**src/rtl/sc_regbank_scroll.sv**
```systemverilog
// Row bank for the playfield renderer: clear, addressed load, timed scroll, registered readback.
// Define REGBANK_ROTATE_EN to make a scroll recirculate the bottom row into row 0.
module sc_regbank_scroll #(
    parameter int unsigned REGBANK_DATAWIDTH   = 8,
    parameter int unsigned REGBANK_DEPTH       = 8,
    parameter int unsigned REGBANK_ADDRWIDTH   = 3,
    parameter int unsigned REGBANK_PERIODWIDTH = 8
) (
    input  logic                           SC_REGBANK_CLOCK_50,
    input  logic                           SC_REGBANK_RESET_InHigh,
    input  logic                           SC_REGBANK_clear_InLow,
    input  logic                           SC_REGBANK_load_InLow,
    input  logic [REGBANK_ADDRWIDTH-1:0]   SC_REGBANK_wraddr_InBUS,
    input  logic [REGBANK_DATAWIDTH-1:0]   SC_REGBANK_data_InBUS,
    input  logic                           SC_REGBANK_scrollen_InLow,
    input  logic [REGBANK_PERIODWIDTH-1:0] SC_REGBANK_period_InBUS,
    input  logic [REGBANK_DATAWIDTH-1:0]   SC_REGBANK_newrow_InBUS,
    input  logic [REGBANK_ADDRWIDTH-1:0]   SC_REGBANK_rdaddr_InBUS,
    output logic [REGBANK_DATAWIDTH-1:0]   SC_REGBANK_data_OutBUS,
    output logic [REGBANK_DATAWIDTH-1:0]   SC_REGBANK_bottom_OutBUS,
    output logic                           SC_REGBANK_scrolltick_Out
);

    localparam int unsigned DW = REGBANK_DATAWIDTH;
    localparam int unsigned PW = REGBANK_PERIODWIDTH;

    logic [DW-1:0] rows_q [REGBANK_DEPTH];
    logic [DW-1:0] rows_d [REGBANK_DEPTH];
    logic [PW-1:0] cnt_q, cnt_d;
    logic          tick_q, tick_d;
    logic [DW-1:0] rdata_q, rdata_d;
    logic          scroll;
    logic          wr_in_range;
    logic          rd_in_range;

    assign wr_in_range = 32'(SC_REGBANK_wraddr_InBUS) < REGBANK_DEPTH;
    assign rd_in_range = 32'(SC_REGBANK_rdaddr_InBUS) < REGBANK_DEPTH;

    // Equality compare only: if period drops below cnt, cnt wraps through max before scrolling.
    assign scroll = !SC_REGBANK_scrollen_InLow && (cnt_q == SC_REGBANK_period_InBUS);

    always_comb begin
        rows_d  = rows_q;
        cnt_d   = cnt_q;
        tick_d  = 1'b0;
        rdata_d = rd_in_range ? rows_q[SC_REGBANK_rdaddr_InBUS] : '0;

        if (!SC_REGBANK_clear_InLow) begin
            for (int unsigned i = 0; i < REGBANK_DEPTH; i++) begin
                rows_d[i] = '0;
            end
            cnt_d = '0;
        end else begin
            if (SC_REGBANK_scrollen_InLow) begin
                cnt_d = '0;
            end else if (scroll) begin
                cnt_d = '0;
            end else begin
                cnt_d = cnt_q + PW'(1);
            end

            if (scroll) begin
                for (int unsigned i = 1; i < REGBANK_DEPTH; i++) begin
                    rows_d[i] = rows_q[i-1];
                end
`ifdef REGBANK_ROTATE_EN
                rows_d[0] = rows_q[REGBANK_DEPTH-1];
`else
                rows_d[0] = SC_REGBANK_newrow_InBUS;
`endif
                tick_d = 1'b1;
            end

            // Load lands on top of the shifted image so it wins for its own row.
            if (!SC_REGBANK_load_InLow && wr_in_range) begin
                rows_d[SC_REGBANK_wraddr_InBUS] = SC_REGBANK_data_InBUS;
            end
        end
    end

    always_ff @(posedge SC_REGBANK_CLOCK_50) begin
        if (SC_REGBANK_RESET_InHigh) begin
            for (int unsigned i = 0; i < REGBANK_DEPTH; i++) begin
                rows_q[i] <= '0;
            end
            cnt_q   <= '0;
            tick_q  <= 1'b0;
            rdata_q <= '0;
        end else begin
            rows_q  <= rows_d;
            cnt_q   <= cnt_d;
            tick_q  <= tick_d;
            rdata_q <= rdata_d;
        end
    end

    assign SC_REGBANK_data_OutBUS    = rdata_q;
    assign SC_REGBANK_bottom_OutBUS  = rows_q[REGBANK_DEPTH-1];
    assign SC_REGBANK_scrolltick_Out = tick_q;

endmodule
```
**config.mk**
```make
export PLATFORM = ihp-sg13g2
export DESIGN_NAME = sc_regbank_scroll
export DESIGN_NICKNAME = d
export VERILOG_FILES = /design/src/rtl/sc_regbank_scroll.sv
export SDC_FILE = /design/constraint.sdc
export NUM_CORES = 1
export LEC_CHECK = 0
export BUFFER_PORTS_ARGS = -buffer_cell sg13g2_buf_2
export CAP_MARGIN = 5
export CORE_MARGIN = 24
export CORE_UTILIZATION = 30
export DETAILED_ROUTE_END_ITERATION = 16
export GPL_TIMING_DRIVEN = 0
export PLACE_DENSITY_LB_ADDON = 0.12
export SLEW_MARGIN = 20
export SYNTH_ARGS = -nofsm -noshare
export SYNTH_HDL_FRONTEND = slang
export SYNTH_SLANG_ARGS = --single-unit
```
**constraint.sdc**
```tcl
create_clock -name SC_REGBANK_CLOCK_50 -period 2.95 [get_ports SC_REGBANK_CLOCK_50]
set_clock_uncertainty 0.1 [all_clocks]
set_input_delay 0.59 -clock SC_REGBANK_CLOCK_50 [delete_from_list [all_inputs] [get_ports SC_REGBANK_CLOCK_50]]
set_output_delay 0.59 -clock SC_REGBANK_CLOCK_50 [all_outputs]
set_load 0.02 [all_outputs]
```
==> Word level (Yosys, flattened, before mapping) <==
Cells that the tools add are included.
{ "totals": {"out_inout_bits": 17, "regBits": 81, "inputBits": 35, "elab_cells": 34} }
{ "op_classes": {"add_sub_neg": 1, "mux": 10, "n_eq_ne": 1, "magnitude_cmp": 3, "reduce_logical": 5, "n_bitwise": 3} }
{ "op_table": {"columns": ["cell", "n"], "rows": [
  ["$mux 64", 3],
  ["$bwmux 64", 1],
  ["$bmux 8 s3", 1],
  ["$demux 8 s3", 1],
  ["$mux 8", 3],
  ["$add 8x1->8 const B", 1],
  ["$eq 8x8->1", 1],
  ["$ge 4x4->1 const B", 2],
  ["$not 3->4", 2],
  ["$lt 4x1->1 const B", 1],
  ["$reduce_or 4->1", 1],
  ["$logic_and 1x1->1", 2],
  ["$reduce_or 2->1", 1],
  ["$logic_not 1->1", 1],
  ["$mux 1", 1],
  ["$not 1->1", 1]
]} }

==> Logic depth before layout (Yosys ltp) <==
{ "depth": {"word_depth": 7, "ltp_mapped": 8, "mapped_depth_nobuf": 5} }

==> Worst setup path before layout <==
No wires, ideal clock.
{ "synth_timing": {"kind": "input-to-reg", "startpoint": "input SC_REGBANK_period_InBUS[0]", "endpoint": "register rows_q[13] in the netlist's numbering", "slack_ns": 1.289, "arrival_time_ns": 1.438, "path_buffers": 3, "setup_ns": 0.122, "required_ns": 2.728, "path_stages": 8, "path_cell_list": "xnor2_1 nand4_1 nor4_2 buf_8 buf_16 buf_16 mux2_2 a21oi_2"} }
{ "synth_between": {"elab_chain_cells": 6} }
{ "synth_lines": {"columns": ["item", "line_no", "source"], "rows": [
  ["start, declared", "16", "input logic [REGBANK_PERIODWIDTH-1:0] SC_REGBANK_period_InBUS,"],
  ["$eq 8x8->1 *", "40", "assign scroll = !SC_REGBANK_scrollen_InLow && (cnt_q == SC_REGBANK_period_InBUS);"],
  ["$logic_and 1x1->1 *", "40", null],
  ["$mux 64 *", "62", "if (scroll) begin"],
  ["$mux 64 *", "48", "if (!SC_REGBANK_clear_InLow) begin"],
  ["$bwmux 64", "76", "rows_d[SC_REGBANK_wraddr_InBUS] = SC_REGBANK_data_InBUS;"],
  ["$mux 64 *", "75", "if (!SC_REGBANK_load_InLow && wr_in_range) begin"],
  ["end signal, assigned", "90", "rows_q <= rows_d;"],
  ["end, declared", "27", "logic [DW-1:0] rows_q [REGBANK_DEPTH];"]
]} }
Every way passes the cells marked *; elsewhere a longest branch is shown, timed or not. The select of a mux whose other input is x is not followed.
A chain may end at the register's enable or synchronous reset.

==> Worst setup path after layout <==
{ "layout_timing": {"startpoint": "input SC_REGBANK_period_InBUS[0]", "endpoint": "register rows_q[32] in the netlist's numbering"} }
The elaborated chain is that of the path after synthesis.

==> impl_metrics.yaml <==
clock_tree:
  path_clk_slew_ps: 30
  hold_buffers: 0
  max-clock-path-buffers: 2
  cts_made_buffers: 17
  tritoncts: "built"
  postCtsSetupBuffers: 0
  htreeDepth: 4
  ctsResizeCount: 0
  clock_latency_ps: 300
  cts_root_buf: "buf_8"
  cts.sink_count: 81
sta:
  period_minus_slack_ps: 2300
  grt_setup_unrepaired: "no"
  post-route-period-util_pct: 78.1
  hold_viol: 0
  drv_fanout: 1
  tightest_slew_ps: 427
  slew_violations: 0
  finalSetupTns_ps: 0
  fmax_mhz: 434
  slew_headroom_pct: 83.0
  setup_viol: 0
power:
  power_mw: 2.88
  seq_power_share_pct: 52.5
  power_switching_uw: 481
  power_switching_share_pct: 16.7
  p_int_mw: 2.40
  p_per_area_nw_per_um2: 266
  ir_drop_uv: 5430
  pwr-share-comb_pct: 5.3
  leakagePower_nw: 1160
  clkPwrFrac_pct: 42.2
placed_design:
  dp_hpwl_um: 16500
  gp_congestion: 0.523
  dpl.cell_count: 630
  io_buffers: 39
routing:
  vias_per_cell: 5.42
  metal3_length_um: 9350
  vias: 3591
  ant_nets: 0
  dr.pass1.iters: 4
  wl_per_cell_um: 29.7
  metal2Wirelength_um: 10200
  route.metal4.wl_um: 82
  top_layer: "Metal4"
  drc: 0
  wl_um: 19700
  drt-initial-drc-count: 133
final_layout:
  insertedDiodeCount: 0
  fillCellCount: 1825
  area_growth_syn_to_layout_pct: 22.1
  final_layout_size_suffix_gt1_share_pct: 20.5
  finalNonFillerCells: 662
  final_nets: 684
  final_util_pct: 37.9
synthesis:
  synth_top_cell_by_area: "dfrbpq_1"
  yosysMostFrequentCell: "dfrbpq_1"
  ys_ff_latch: 81
  ys_top_cells_by_area: "dfrbpq_1, mux2_2, mux4_1"
  ys_types: 30
  syn_inst: 485
  yosys-top-cells-count: "dfrbpq_1, inv_1, o21ai_1"
  yosysSeqAreaShare_pct: 44.9
  yosys.area.top_type_share_pct: 44.9
  avgSynthCellArea_um2: 18.2
  yosys_warnings: 1
  ys.flop_type: "dfrbpq_1"
  syn_area_um2: 8850
worst_setup_path:
  cp-end-kind: "register"
  path_cells: "buf_2 -> xnor2_1 -> nand4_1 -> nor4_2 -> buf_8 -> buf_16 -> buf_1 -> buf_16 -> buf_1 -> mux2_2 -> a21oi_2"
  worst-setup-path-type: "input pin to register"
  cp.arrival_ps: 2380
  worst-path-max-fanout: 8
  cpPeakStageDelay_ps: 340
  critical_path_required_ps: 3020
  cpMaxStageDelayCell: "buf_1"
  start_kind: "input pin"
grt:
  grt_use_total_pct: 5.70
  antenna_found_initial: 0
  grt_pass1_vias: 3920
  grt_max_degree: 17
  grt_pass1_wl_um: 29600
  gr-total-overflow: 0
run_status:
  violations: "max-fanout violations"
  status: "finished, violations left"
die:
  dieWidth_um: 220
  tap_cells: 0
  core.rowCount: 44
  io_pins: 52
  die_height_um: 220
  dieArea_um2: 48300
  core_area_um2: 28500
  start_util_pct: 31.0
hold_path:
  hp-class: "register to register"
flow_run:
  maxCapViolations: 0
area by class of cell:
type	count	area (um2)	area share [%]
clock inverter	15	81.6	0.756
buffer	49	595	5.51
inverter	73	397	3.68
timing repair buffer	65	543	5.02
clock buffer	17	749	6.94
sequential	81	3970	36.7
tie	81	588	5.44
multi-input combinational	281	3880	35.9
layout by cell type (no fill, tap or decap):
master | netlist | routed
a21oi_1 | 44 | 44
a21oi_2 | 28 | 28
and2_1 | 2 | 2
and3_1 | 1 | 1
buf_1 | 35 | 61
buf_16 | 4 | 20
buf_2 | 4 | 43
buf_4 | 2 | 2
buf_8 | 4 | 5
dfrbpq_1 | 81 | 81
inv_1 | 73 | 88
mux2_1 | 30 | 30
mux2_2 | 34 | 34
mux4_1 | 16 | 16
nand2_1 | 16 | 16
nand2b_1 | 9 | 9
nand3_1 | 3 | 3
nand4_1 | 2 | 2
nor2_1 | 8 | 8
nor2_2 | 1 | 1
nor2b_1 | 3 | 3
nor2b_2 | 1 | 1
nor4_1 | 1 | 1
nor4_2 | 1 | 1
o21ai_1 | 64 | 64
or2_1 | 1 | 1
or3_2 | 1 | 1
tiehi | 1 | 81
xnor2_1 | 11 | 11
xor2_1 | 4 | 4
sequential cells by signal, summed over array words and instances (netlist names):
name	flops
SC_REGBANK_bottom_OutBUS	8
SC_REGBANK_data_OutBUS	8
SC_REGBANK_scrolltick_Out	1
cnt_q	8
rows_q	56
per-layer routing:
layer	vias up	GRT usage [%]
Metal1	1970	-
Metal4	0	0
Metal5	-	0
Metal2	1601	13.4
Metal3	20	9.74
final timing paths:
| kind | endpoint | cells after the start | start | slack (ps) |
|---|---|---|---|---|
| worst max-delay path | rows_q[32] | 11 | SC_REGBANK_period_InBUS[0] | 650 |
| worst min-delay path | cnt_q[0] | 1 | cnt_q[0] | 250 |
| worst max register to register | rows_q[32] | 10 | cnt_q[0] | 720 |
| worst min register to register | cnt_q[0] | 1 | cnt_q[0] | 250 |
cell families (layout without fill, tap and decap cells):
group | count (synthesis) | in the layout | synth area share [%]
simple gates | 50 | 50 | 5.00
buf+inv | 122 | 219 | 11.2
xor+xnor | 15 | 15 | 2.46
flops | 81 | 81 | 44.9
other cells | 1 | 81 | 0.0820
compound gates | 136 | 136 | 15.7
mux | 80 | 80 | 20.7
stage by stage:
stage | worst slack [ps] | cell area [um2] | hold slack [ps]
2_1_floorplan | 1290 | 9430 | 202
3_3_place_gp | 1110 | 9780 | 234
3_5_place_dp | 337 | 9970 | 244
4_1_cts | 659 | 10800 | 253
5_1_grt | 569 | 10800 | 277
6_report | 647 | 10800 | 249
worst max-delay path: cells and delay by family:
kind	cells	cell delay [ps]
AO/OA/AOI/OAI	1	60
multiplexers	1	260
AND/OR/NAND/NOR	2	290
buffers and inverters	6	1070
XOR/XNOR	1	90
power groups by stage:
stage	registers (mW)	logic (mW)	clock network, mW
after floorplan	1.52	0.106	0
after global placement	1.52	0.144	0
after detailed placement	1.52	0.153	0
after CTS	1.51	0.153	1.24
after global routing	1.51	0.170	1.28
final	1.51	0.153	1.22
Note: power is estimated with default switching activity, not from simulation.
